File: src/rtl/fnd_scan_display_pkg.sv
// Shared constants for the FND scan display: active-low segment patterns
// ({dp,g,f,e,d,c,b,a}) and the bit layout of the packed 24-bit time word.
package fnd_scan_display_pkg;

    // Active-low seven-segment patterns, dp off (bit 7 high).
    localparam logic [7:0] SEG_0     = 8'hC0;
    localparam logic [7:0] SEG_1     = 8'hF9;
    localparam logic [7:0] SEG_2     = 8'hA4;
    localparam logic [7:0] SEG_3     = 8'hB0;
    localparam logic [7:0] SEG_4     = 8'h99;
    localparam logic [7:0] SEG_5     = 8'h92;
    localparam logic [7:0] SEG_6     = 8'h82;
    localparam logic [7:0] SEG_7     = 8'hF8;
    localparam logic [7:0] SEG_8     = 8'h80;
    localparam logic [7:0] SEG_9     = 8'h90;
    localparam logic [7:0] SEG_BLANK = 8'hFF;
    localparam int unsigned DP_BIT   = 7;

    // Packed time word field layout.
    localparam int unsigned MSEC_LSB = 0;
    localparam int unsigned MSEC_W   = 7;
    localparam int unsigned SEC_LSB  = 7;
    localparam int unsigned SEC_W    = 6;
    localparam int unsigned MIN_LSB  = 13;
    localparam int unsigned MIN_W    = 6;
    localparam int unsigned HOUR_LSB = 19;
    localparam int unsigned HOUR_W   = 5;

endpackage

File: src/rtl/fnd_bcd_decoder.sv
// Combinational digit-to-segment decoder.
// Ports:
//   value  - 4-bit digit value; anything above 9 shows blank
//   dp_on  - 1 lights the decimal point
//   seg_c  - active-low segments {dp,g,f,e,d,c,b,a}
module fnd_bcd_decoder
    import fnd_scan_display_pkg::*;
(
    input  logic [3:0] value,
    input  logic       dp_on,
    output logic [7:0] seg_c
);

    always_comb begin
        seg_c = SEG_BLANK;
        case (value)
            4'd0:    seg_c = SEG_0;
            4'd1:    seg_c = SEG_1;
            4'd2:    seg_c = SEG_2;
            4'd3:    seg_c = SEG_3;
            4'd4:    seg_c = SEG_4;
            4'd5:    seg_c = SEG_5;
            4'd6:    seg_c = SEG_6;
            4'd7:    seg_c = SEG_7;
            4'd8:    seg_c = SEG_8;
            4'd9:    seg_c = SEG_9;
            default: seg_c = SEG_BLANK;
        endcase
        if (dp_on) begin
            seg_c[DP_BIT] = 1'b0;
        end
    end

endmodule

File: src/rtl/fnd_scan_display.sv
// Four-digit common-anode 7-segment scan driver for the packed time word.
// Shows sec:msec (sel_display=0) or hour:min (sel_display=1), one digit per
// scan slot, with a centre decimal point blinking from the msec field.
// Ports:
//   clk, reset    - clock, asynchronous active-high reset
//   sel_display   - 0 = sec:msec, 1 = hour:min
//   fnd_in_data   - {hour[4:0], min[5:0], sec[5:0], msec[6:0]}
//   fnd_digit     - active-low digit enables, bit 0 = rightmost (registered)
//   fnd_data      - active-low segments {dp,g,f,e,d,c,b,a} (registered)
module fnd_scan_display
    import fnd_scan_display_pkg::*;
#(
    parameter int unsigned CLK_FREQ = 100_000_000,
    parameter int unsigned SCAN_HZ  = 1000
) (
    input  logic        clk,
    input  logic        reset,
    input  logic        sel_display,
    input  logic [23:0] fnd_in_data,
    output logic [3:0]  fnd_digit,
    output logic [7:0]  fnd_data
);

    localparam int unsigned SCAN_DIV = CLK_FREQ / SCAN_HZ;
    localparam int unsigned DIV_W    = (SCAN_DIV > 1) ? $clog2(SCAN_DIV) : 1;
    localparam logic [DIV_W-1:0] DIV_MAX = DIV_W'(SCAN_DIV - 1);

    logic [DIV_W-1:0]  scan_div;
    logic              scan_tick_c;
    logic [1:0]        digit_idx;
    logic [MSEC_W-1:0] msec_c;
    logic [SEC_W-1:0]  sec_c;
    logic [MIN_W-1:0]  min_c;
    logic [HOUR_W-1:0] hour_c;
    logic [6:0]        lower_c;
    logic [5:0]        upper_c;
    logic [3:0]        digit_val_c;
    logic              dp_on_c;
    logic [7:0]        seg_c;

    assign scan_tick_c = (scan_div == DIV_MAX);

    // Scan divider and digit index; the index steps once per slot.
    always_ff @(posedge clk or posedge reset) begin
        if (reset) begin
            scan_div  <= '0;
            digit_idx <= '0;
        end else begin
            if (scan_tick_c) begin
                scan_div  <= '0;
                digit_idx <= digit_idx + 2'd1;
            end else begin
                scan_div  <= scan_div + DIV_W'(1);
            end
        end
    end

    assign msec_c = fnd_in_data[MSEC_LSB +: MSEC_W];
    assign sec_c  = fnd_in_data[SEC_LSB  +: SEC_W];
    assign min_c  = fnd_in_data[MIN_LSB  +: MIN_W];
    assign hour_c = fnd_in_data[HOUR_LSB +: HOUR_W];

    // Field pair selection; both pairs zero-extended to a common width.
    assign lower_c = sel_display ? 7'(min_c)  : msec_c;
    assign upper_c = sel_display ? 6'(hour_c) : sec_c;

    // Digit value on full field width: an out-of-range tens digit (e.g.
    // msec=127 -> 12) is passed through and decodes to blank.
    always_comb begin
        digit_val_c = 4'd0;
        case (digit_idx)
            2'd0: digit_val_c = 4'(lower_c % 7'd10);
            2'd1: digit_val_c = 4'(lower_c / 7'd10);
            2'd2: digit_val_c = 4'(upper_c % 6'd10);
            2'd3: digit_val_c = 4'(upper_c / 6'd10);
            default: digit_val_c = 4'd0;
        endcase
    end

    // Centre dp follows msec regardless of mode: lit for the first half second.
    assign dp_on_c = (digit_idx == 2'd2) && (msec_c < 7'd50);

    fnd_bcd_decoder u_decoder (
        .value (digit_val_c),
        .dp_on (dp_on_c),
        .seg_c (seg_c)
    );

    // Registered pins, one clk behind the index and input.
    always_ff @(posedge clk or posedge reset) begin
        if (reset) begin
            fnd_digit <= 4'b1111;
            fnd_data  <= SEG_BLANK;
        end else begin
            fnd_digit <= ~(4'b0001 << digit_idx);
            fnd_data  <= seg_c;
        end
    end

endmodule

File: config.mk
export PLATFORM = asap7
export DESIGN_NAME = fnd_scan_display
export DESIGN_NICKNAME = d
export VERILOG_FILES = /design/src/rtl/fnd_scan_display_pkg.sv /design/src/rtl/fnd_bcd_decoder.sv /design/src/rtl/fnd_scan_display.sv
export SDC_FILE = /design/constraint.sdc
export NUM_CORES = 1
export LEC_CHECK = 0
export BUFFER_PORTS_ARGS = -buffer_cell BUFx2_ASAP7_75t_R
export CORE_MARGIN = 2.5
export CORE_UTILIZATION = 40
export CORNER = BC
export DETAILED_ROUTE_END_ITERATION = 12
export HOLD_SLACK_MARGIN = 6.0
export PLACE_DENSITY = 0.57
export SYNTH_ARGS = -nofsm -noshare
export SYNTH_HDL_FRONTEND = slang
export SYNTH_HIERARCHICAL = 1
export SYNTH_MINIMUM_KEEP_SIZE = 0
export SYNTH_SLANG_ARGS = --single-unit
File: constraint.sdc
# times in ps, capacitances in fF
create_clock -name clk -period 340 [get_ports clk]
set_input_delay 34 -clock clk [delete_from_list [all_inputs] [get_ports clk]]
set_output_delay 34 -clock clk [all_outputs]
set_load 10 [all_outputs]
---- Word level (Yosys, flattened, before mapping) ----
Memories as Yosys holds them, arrays and structs flattened. A register that Yosys moved wholly into a read port is not among the register bits.
Index checks and enable logic that the tools add are counted.
storage, ports and cells
  memories kept ........................... 1
  output and inout bits ................... 12
  input port bits ......................... 27
  flip-flop bits (word level) ............. 31
  memory bits (read-only) ................. 112
operators by class
  shifts and indexed selects .............. 1
  multiplexer cells ....................... 5
  div/mod/pow operators ................... 4
  equality and inequality tests ........... 4
  add/subtract/negate cells ............... 2
  bitwise gates (word level) .............. 1
  reductions and logical operators ........ 2
  order comparisons ....................... 1
memories
  memory           words  width  read ports  clocked after memory_dff  wr ports  line                   text
  (no name shown)  16     7      1           1                         0         fnd_bcd_decoder.sv:16  case (value)
operator list
  cell                                                         count
  adder 17 x 1 -> 17 bit (second input constant)               1
  == test 17 bit (second input constant)                       1
  2-to-1 mux 17 bit                                            1
  case mux 4 bit (4 select lines)                              1
  divider 7 x 4 -> 7 bit (second input constant)               1
  less-than comparator 7 x 6 -> 1 bit (second input constant)  1
  modulo 7 x 4 -> 7 bit (second input constant)                1
  2-to-1 mux 7 bit                                             1
  divider 6 x 4 -> 6 bit (second input constant)               1
  modulo 6 x 4 -> 6 bit (second input constant)                1
  2-to-1 mux 6 bit                                             1
  == test 2 bit (second input constant)                        2
  NOT 4 bit                                                    1
  left shift 1 x 2 -> 4 bit (first input constant)             1
  adder 2 x 1 -> 2 bit (second input constant)                 1
  == test 2 x 1 -> 1 bit (second input constant)               1
  logical NOT 2 bit                                            1
  logical AND 1 bit                                            1
  2-to-1 mux 1 bit                                             1

---- Logic depth before layout (Yosys ltp) ----
Gate-level depths: netlist (run 1).
  depth after elaboration ................. 3
  gate-level depth with buffers ........... 14

---- Hierarchy ----
Netlist (run 1), hierarchy kept.
modules (own cells, without submodules)
  module            cells an instance  area an instance (um^2)  times used  seq. area each (um^2)
  fnd_scan_display  273                35.911                   1           11.751
  fnd_bcd_decoder   26                 2.712                    1           0.000

---- Worst setup path after synthesis (run 1) ----
No wires, ideal clock.
  path kind ............................... register to register
  start point ............................. register digit_idx[1]
  end point ............................... register fnd_data[3]
  cell stages (with the launch flop) ...... 14
  buffers on the path ..................... 2
  data required time ...................... 325.1 ps
  arrival time ............................ 309.2 ps
  slack ................................... 15.9 ps
  cell sequence ........................... DFFASRHQNx1 > INVx1 > BUFx2 > AND4x1 > NOR3x1 > XNOR2x2 > AO32x1 > NOR3x1 > OR2x2 > OA221x2 > BUFx4f > NOR2x1 > AND3x1 > AO221x1
between the ends
  word-level cells in the longest chain between the ends .. 2
  elaborated cells between the ends (all ways) .. 5
  those cells by class .................... eq/ne: 3; mux: 1; reduce/logical: 1
RTL lines
  element                                      line                    text
  start, declared                              fnd_scan_display.sv:30  logic [1:0] digit_idx;
  start signal, assigned                       fnd_scan_display.sv:51  digit_idx <= digit_idx + 2'd1;
  == test 2 bit, or another cell as far along  fnd_scan_display.sv:71  case (digit_idx)
  case mux 4 bit (4 select lines) (*)          fnd_scan_display.sv:71
  net digit_val_c[1]                           fnd_scan_display.sv:37  logic [3:0] digit_val_c;
  end, declared                                fnd_scan_display.sv:21  output logic [7:0] fnd_data
Mark *: on every way through the listed nets, which the timed path passes. The rest lies on a longest branch.
A chain may end at the register's enable or synchronous reset.

---- Worst setup path in the final report (run 1) ----
  start point ............................. register digit_idx[0]
  end point ............................... register fnd_data[5]
Same word-level chain as after synthesis.

==> impl_metrics.ini, run 1 <==
[outcome]
status = complete, no violations

[synth]
yosys_warnings = 33
yosysSeqAreaShare = 0.304
ys_ff_latch = 31
ys_async_sr_fraction = 1.00
synth.distinct_cells = 46
syn-cell-area_sq_um = 38.6
postSynthCellCount = 299
postSynthAreaPerCell_sq_um = 0.129
dominantRegCellSynth = DFFASRHQNx1

[run]
maxCapViolations = 0

[cells_and_area]
final_cell_mix = 45 x BUFx2, 35 x INVx1, 31 x DFFASRHQNx1, 31 x TIEHIx1, 23 x AO21x1
multi_input_area_sq_um = 23.8
drive_gt1_frac = 0.393
seq_area_sq_um = 11.8
area_growth_pct = 18.9
fillers = 517
antenna_cells = 0
layout_commonest_cell = BUFx2
layout.nets = 403
instances_no_fill = 447

[cts]
cts.sinks = 31
root_buffer = BUFx2
clk_latency_ps = 37
cts_tree = built
postCtsSetupRepairBufs = 0
clk_path_buf_depth = 2
clk_pin_slew_ps = 21
ctsHtreeMaxLevel = 2
cts_buffers = 5

[die]
initial_core_util = 0.418
ioPinCount = 39
dieArea_sq_um = 220
dieHeight_microns = 14.8
core_sq_um = 92.4
row_count = 35
die_w_microns = 14.8

[drt]
detail-route-antenna-nets = 0
routed_wl_microns = 833
drtIter0Drc = 73
drc = 0
top_layer = M5
avgViaCountPerCell = 6.59
drt-m2-wl_microns = 329
wl_m3_microns = 393
drt_first_pass_iters = 3
num_vias = 2946
dr_wl_m4_microns = 101
wire_per_inst_microns = 1.86

[timing]
fmax_ghz = 3.04
slew-limit-headroom = 0.492
setup_viol = 0
postLayoutSetupSlackWorst_ps = 11.5
grt_setup_unrepaired = no
tightestPinTransition_ps = 163
fin_skew_ps = 3.26
post-route-period-util = 0.966
drv_slew = 0
fin_tns_setup_ps = 0
period_minus_slack_ps = 328
finalHoldViolCount = 0

[grt]
grt_pass1_vias = 2668
grt_usage = 0.0447
grt_pass1_wl_microns = 1340
grt_max_degree = 30
overflow = 0

[pwr]
leakage_nw = 24.6
powerDensity_nw_per_um2 = 8520
ir_drop_mv = 3.48

[critical_path]
critPathCaptureType = flip-flop
arrival_ps = 352
r2r_setup_slack_ps = 12
required_ps = 363
path_class = flip-flop to flip-flop
cp-start-kind = flip-flop
cp_max_fo = 11

[placed_design]
io_buffers = 38
place_inst = 439
place_ws_ps = 11.2
dp_hpwl_microns = 679
gp_congestion = 0.561

[min_path]
hold_class = primary input to flip-flop
[logic make-up after synthesis]
group                    synth area share
buffers and inverters              0.0812
AND/OR/NAND/NOR                     0.266
AO/OA/AOI/OAI                       0.282
adder cells (fa/ha/maj)           0.00340
other                             0.00113
flip-flops                          0.304
XOR/XNOR                           0.0623
[sequential cells by signal, summed over array words and instances (netlist names)]
name,count
fnd_data,8
fnd_digit,4
digit_idx,2
scan_div,17
[area by class of cell]
cell class	instances	area share
multi-input cells	212	0.517
flip-flops and latches	31	0.256
repair buffers	56	0.0978
well taps	70	0.0445
inverters	39	0.0387
tie cells	31	0.0295
clock buffers	8	0.0162
[cells in the mapped netlist, types with 2 or more instances]
cell | instances | area [sq um]
AO21x1 | 23 | 2.01
OR4x1 | 8 | 0.816
XOR2x2 | 8 | 1.28
BUFx2 | 12 | 0.875
AO221x1 | 4 | 0.583
INVx1 | 36 | 1.57
XNOR2x2 | 7 | 1.12
OR2x2 | 9 | 0.787
AND4x1 | 8 | 0.816
NAND2x1 | 14 | 1.22
OR5x1 | 3 | 0.350
OA211x2 | 16 | 1.87
DFFASRHQNx1 | 31 | 11.8
AOI211x1 | 3 | 0.525
NOR2x1 | 16 | 1.40
AO211x2 | 2 | 0.467
BUFx6f | 2 | 0.292
AOI21x1 | 8 | 0.933
AND3x1 | 6 | 0.525
NAND3x1 | 2 | 0.321
OAI21x1 | 15 | 1.75
OR3x4 | 2 | 0.262
OR3x1 | 10 | 0.875
INVx2 | 2 | 0.117
AO32x1 | 4 | 0.467
AND2x2 | 17 | 1.49
NOR3x1 | 4 | 0.642
OA21x2 | 9 | 0.919
[where the power goes]
group | leakage (nW) | total [mW] | internal [mW] | switching (mW)
logic | 20.6 | 0.185 | 0.0753 | 0.110
registers | 3.45 | 0.113 | 0.110 | 0.00272
clock network | 0.533 | 0.0933 | 0.0470 | 0.0463
total | 24.6 | 0.391 | 0.233 | 0.159
[worst max-delay path: stages, from the launching register on]
cell	delay (ps)
DFFASRHQNx1	48
INVx1	29
OA211x2	33
OR4x1	33
BUFx3	24
AO21x1	18
AO21x1	17
AOI21x1	17
OR2x2	19
OA221x2	24
OR2x2	19
AO21x1	13
AO22x2	16
[layer usage]
layer / vias to the layer above / global-route usage
M1: 1178 / -
M2: 1625 / 0.0970
M3: 130 / 0.0856
M4: 13 / 0.0275
M5: 0 / 0.00765
M6: 0 / 0
M7: - / 0
[final timing paths]
path                                           from                endpoint  depth (start not counted)
setup / recovery           digit_idx[0]$_DFFE_PP0P_   fnd_data[5]$_DFF_PP1_                         12
hold / removal                       fnd_in_data[6]   fnd_data[7]$_DFF_PP1_                          4
setup reg to reg           digit_idx[0]$_DFFE_PP0P_   fnd_data[5]$_DFF_PP1_                         12
hold reg to reg               scan_div[0]$_DFF_PP0_   scan_div[0]$_DFF_PP0_                          0
max in group asynchronous                     reset   scan_div[0]$_DFF_PP0_                          3
min in group asynchronous                     reset  scan_div[16]$_DFF_PP0_                          2
[stage by stage]
step	util	instance area, sq um	power, mW	hold WS (ps)
finish	0.497	45.9	0.391	28.7
global route	0.497	45.9	0.406	28.6
CTS	0.496	45.8	0.394	27.8
detailed placement	0.488	45.1	0.303	44.0
global placement	0.488	45.1	0.302	43.6
floorplan	-	39.9	0.269	40.1
[timing repair]
item	4_1_cts	5_1_grt
setup endpoints to repair	0	3
hold buffers	0	0
gates resized for setup	0	3
(Power assumes the default switching activity.)
==> run 2, diff against run 1 <==
--- a/config.mk
+++ b/config.mk
@@ -6,12 +6,14 @@
 export NUM_CORES = 1
 export LEC_CHECK = 0
 export BUFFER_PORTS_ARGS = -buffer_cell BUFx2_ASAP7_75t_R
+export CORE_ASPECT_RATIO = 0.75
 export CORE_MARGIN = 2.5
 export CORE_UTILIZATION = 40
 export CORNER = BC
 export DETAILED_ROUTE_END_ITERATION = 12
 export HOLD_SLACK_MARGIN = 6.0
 export PLACE_DENSITY = 0.57
+export RECOVER_POWER = 50
 export SYNTH_ARGS = -nofsm -noshare
 export SYNTH_HDL_FRONTEND = slang
 export SYNTH_HIERARCHICAL = 1
==> run 2 against run 1 <==
  * Via count up 0.81%
  * Worst hold slack worse by 4.6 ps
  * Largest cell class unchanged
  * Core utilization up 0.69 points
  * Final area up 0.35%
  * Critical path type unchanged
  * Global-route usage about the same
  * Die area up 0.47%
==> impl_metrics.ini, run 2 (synthesis gave the netlist of run 1 again) <==
[pwr]
switching_share = 0.387
clockPowerShare = 0.263
intPower_uw = 250
p_sw_uw = 157
total_power_uw = 407
powerDensity_nw_per_um2 = 8840
ir_drop_mv = 5.89
seqPwrFrac = 0.280
comb_power_share = 0.457
leakage_nw = 25.1

[die]
core_sq_um = 91.4
ioPinCount = 39
row_count = 30
dieHeight_microns = 13.5
initial_core_util = 0.422
die_w_microns = 16.3
dieArea_sq_um = 221

[cells_and_area]
fillers = 497
final_cell_mix = 41 x BUFx2, 35 x INVx1, 31 x DFFASRHQNx1, 31 x TIEHIx1, 23 x AO21x1
final_util = 0.504
layout_commonest_cell = BUFx2
top_regs = scan_div: 17 flops, fnd_data: 8 flops, fnd_digit: 4 flops
antenna_cells = 0
largest_register_ffs = 17
drive_gt1_frac = 0.396
top_register = scan_div
layout.nets = 407
area_growth_pct = 19.3

[grt]
grt_pass1_wl_microns = 1300
grt_max_degree = 27
grt_usage = 0.0445
overflow = 0
grt_pass1_vias = 2693

[drt]
routed_wl_microns = 807
dr_wl_m4_microns = 85
drtIter0Drc = 54
num_vias = 2970
detail-route-antenna-nets = 0
top_layer = M5
wl_m3_microns = 357
drt-m2-wl_microns = 337
wire_per_inst_microns = 1.83
drt_first_pass_iters = 3
drc = 0
avgViaCountPerCell = 6.73

[placed_design]
dp_hpwl_microns = 661
gp_congestion = 0.540
io_buffers = 38

[min_path]
hold_class = primary input to flip-flop

[cts]
holdBufCountCts = 0
clk_pin_slew_ps = 15
postCtsSetupRepairBufs = 0
root_buffer = BUFx4
cts.sinks = 31
cts_tree = built
clk_latency_ps = 40
cts_resized = 0
clk_path_buf_depth = 2
ctsHtreeMaxLevel = 2
cts_buffers = 5

[timing]
fin_tns_setup_ps = 0
grt_setup_unrepaired = no
slew-limit-headroom = 0.447
finalHoldViolCount = 0
fmax_ghz = 3.07
post-route-period-util = 0.957
tightestPinTransition_ps = 177
hold_slack_ps = 24.1
fin_skew_ps = 2.59
setup_viol = 0
period_minus_slack_ps = 325
drv_slew = 0

[run]
maxCapViolations = 0

[critical_path]
required_ps = 367
cp_max_fo = 13
cp-start-kind = flip-flop
path_class = flip-flop to flip-flop
critPathCaptureType = flip-flop
arrival_ps = 352

[outcome]
status = complete, no violations
run 2: cell count changes in the layout (fill, tap and decap cells not counted), sizes merged:
cell / before / now
BUF: 64 / 68
run 2: critical path, stage by stage, from the launching register on:
cell and delay, ps:
DFFASRHQNx1 52, BUFx6f 23, NOR2x1 13, INVx2 10
OA211x2 29, OA211x2 23, AO21x1 24, AND2x2 23
AO21x1 16, AO32x1 23, OAI21x1 19, BUFx3 22
AO21x1 16, AO22x2 17
run 2: metal layers:
layer	up-vias	track usage
M1	1186	-
M2	1636	0.102
M3	124	0.0802
M4	24	0.0219
M5	0	0.0131
M6	0	0
M7	-	0
run 2: power by group through the flow:
stage               sequential (mW)  clock, mW  combinational (mW)
floorplan                     0.116          0               0.153
global placement              0.116          0               0.187
detailed placement            0.116          0               0.188
CTS                           0.114      0.109               0.188
global route                  0.114      0.114               0.195
finish                        0.114      0.107               0.186
run 2: path summary, 6_finish.rpt:
check / slack [ps] / endpoint / startpoint / depth (start not counted)
setup / recovery: 15 / fnd_data[5]$_DFF_PP1_ / digit_idx[0]$_DFFE_PP0P_ / 13
min in group asynchronous: 36 / scan_div[0]$_DFF_PP0_ / reset / 2
max in group asynchronous: 230 / scan_div[8]$_DFF_PP0_ / reset / 3
hold reg to reg: 40 / scan_div[0]$_DFF_PP0_ / scan_div[0]$_DFF_PP0_ / 0
setup reg to reg: 15 / fnd_data[5]$_DFF_PP1_ / digit_idx[0]$_DFFE_PP0P_ / 13
hold / removal: 24 / fnd_data[7]$_DFF_PP1_ / fnd_in_data[6] / 4
run 2: final cells by class:
type	instances	area, sq um	share of cell area
Tap cell	60	1.75	0.0380
Multi-Input combinational cell	212	23.7	0.514
Tie cell	31	1.36	0.0294
Clock buffer	8	0.889	0.0193
Timing Repair Buffer	60	4.86	0.105
Inverter	39	1.78	0.0386
Sequential cell	31	11.8	0.255
run 2: metrics by stage:
step	std cells	instance area [sq um]	worst slack [ps]
CTS	441	46.1	9.87
finish	441	46.1	14.5
global placement	433	45.2	16.8
detailed placement	433	45.2	13.5
floorplan	329	39.9	15.9
global route	441	46.1	2.15
==> run 3, diff against run 2 <==
--- a/config.mk
+++ b/config.mk
@@ -14,6 +14,7 @@
 export HOLD_SLACK_MARGIN = 6.0
 export PLACE_DENSITY = 0.57
 export RECOVER_POWER = 50
+export REMOVE_ABC_BUFFERS = 1
 export SYNTH_ARGS = -nofsm -noshare
 export SYNTH_HDL_FRONTEND = slang
 export SYNTH_HIERARCHICAL = 1
==> run 3 against run 2 <==
  * Final area stayed put
  * Critical path depth fell by 1
  * First-iteration DRC count grew 110%
  * Core utilization stayed put
  * Worst hold slack lost 0.41 ps
  * Via count fell by 1.1%
  * Fmax about the same
  * Register-to-register slack about the same
  * Clock power about the same
  * Routed wire length is 0.50% lower
  * Highest routed layer unchanged
==> impl_metrics.ini, run 3 (synthesis gave the netlist of run 1 again) <==
[critical_path]
critPathSlowestCell = DFFASRHQNx1
cp-start-kind = flip-flop
path_common_cell = OR2x2
critPathCaptureType = flip-flop
cp_slowest_stage_delay_ps = 46
path_class = flip-flop to flip-flop
required_ps = 376
cp_cell_sequence = BUFx6f > AND2x2 > BUFx3 > OR2x2 > XNOR2x2 > AO32x1 > NOR3x1 > OR2x2 > OA221x2 > OR2x2 > AO21x1 > AO22x2
arrival_ps = 362
cp_max_fo = 29

[cells_and_area]
largest_register_ffs = 17
top_register = scan_div
antenna_cells = 0
instances_no_fill = 440
final_cell_mix = 41 x BUFx2, 34 x INVx1, 31 x DFFASRHQNx1, 31 x TIEHIx1, 23 x AO21x1
area_growth_pct = 19.3
postLayoutCellArea_sq_um = 46.1
drive_gt1_frac = 0.403
top_regs = scan_div: 17 flops, fnd_data: 8 flops, fnd_digit: 4 flops
layout_commonest_cell = BUFx2
final_util = 0.504
layout.nets = 406

[cts]
ctsHtreeMaxLevel = 2
cts_buffers = 5
clk_latency_ps = 41
clk_pin_slew_ps = 15
cts.sinks = 31
clk_path_buf_depth = 2
root_buffer = BUFx4
cts_tree = built

[grt]
grt_max_degree = 30
grt_pass1_vias = 2662
grt_pass1_wl_microns = 1300
grt_usage = 0.0447
overflow = 0

[timing]
drv_slew = 0
slew-limit-headroom = 0.493
postLayoutSetupSlackWorst_ps = 14.4
period_minus_slack_ps = 326
fin_skew_ps = 2.44
tightestPinTransition_ps = 162
fin_tns_setup_ps = 0
grt_setup_unrepaired = no
fmax_ghz = 3.07
post-route-period-util = 0.958
finalHoldViolCount = 0
setup_viol = 0

[die]
row_count = 30
ioPinCount = 39
die_w_microns = 16.3
initial_core_util = 0.422
dieHeight_microns = 13.5
dieArea_sq_um = 221
core_sq_um = 91.4

[drt]
routed_wl_microns = 803
wire_per_inst_microns = 1.83
num_vias = 2937
drt_first_pass_iters = 3
detail-route-antenna-nets = 0
avgViaCountPerCell = 6.68
drc = 0
drtIter0Drc = 112

[run]
maxCapViolations = 0

[placed_design]
io_buffers = 38
place_ws_ps = 9.93
dp_hpwl_microns = 648
gp_congestion = 0.531
place_inst = 431
dpl_cell_area_sq_um = 45.0

[outcome]
status = complete, no violations

[pwr]
ir_drop_mv = 7.55
powerDensity_nw_per_um2 = 8830
leakage_nw = 25.2

[min_path]
hold_class = primary input to flip-flop
==> run 3: what timing repair did <==
item	in CTS	in global routing
hold buffers	0	0
gates resized for setup	0	4
setup buffers	0	1
setup endpoints to repair	0	5
==> run 3: path summary, 6_finish.rpt <==
kind	from	endpoint	slack (ps)	cells past startpoint
worst min register to register	scan_div[0]$_DFF_PP0_	scan_div[0]$_DFF_PP0_	41	0
worst min-delay path	fnd_in_data[6]	fnd_data[7]$_DFF_PP1_	24	4
max in group asynchronous	reset	scan_div[0]$_DFF_PP0_	240	3
worst max register to register	digit_idx[0]$_DFFE_PP0P_	fnd_data[5]$_DFF_PP1_	14	12
worst max-delay path	digit_idx[0]$_DFFE_PP0P_	fnd_data[5]$_DFF_PP1_	14	12
min in group asynchronous	reset	scan_div[12]$_DFF_PP0_	28	2
==> run 3: final cells by class <==
| class | instances | area [sq um] |
|---|---|---|
| Timing Repair Buffer | 59 | 4.77 |
| Clock buffer | 8 | 0.889 |
| Multi-Input combinational cell | 212 | 23.8 |
| Fill cell | 521 | 45.3 |
| Sequential cell | 31 | 11.8 |
| Tap cell | 60 | 1.75 |
| Inverter | 39 | 1.79 |
| Tie cell | 31 | 1.36 |
==> run 3: metal layers <==
metal | share of wire | vias to the layer above | wire, microns | global-route usage
M1 | - | 1184 | - | -
M2 | 0.44 | 1604 | 354 | 0.108
M3 | 0.40 | 131 | 325 | 0.0718
M4 | 0.12 | 18 | 99 | 0.0271
M5 | 0.030 | 0 | 24 | 0.0131
M6 | 0 | 0 | 0 | 0
M7 | 0 | - | 0 | 0
==> run 3: power breakdown <==
group          internal (mW)  total (mW)  switching [mW]
clock                 0.0623       0.108          0.0458
combinational         0.0755       0.185           0.110
sequential             0.111       0.114         0.00275
==> run 3: per-stage QoR <==
step | hold WS, ps | power [mW]
detailed placement | 43.6 | 0.302
floorplan | 40.1 | 0.260
CTS | 23.7 | 0.410
global route | 23.0 | 0.422
global placement | 43.5 | 0.302
finish | 23.7 | 0.407
==> run 3: worst max-delay path, delay by kind of cell, from the launching register on <==
family | cells | cell delay (ps)
DFF | 1 | 46
xor gates and xnor gates | 1 | 27
buffers and inverters | 2 | 40
and+or+nand+nor | 5 | 107
AOI/OAI and AO/OA | 4 | 94
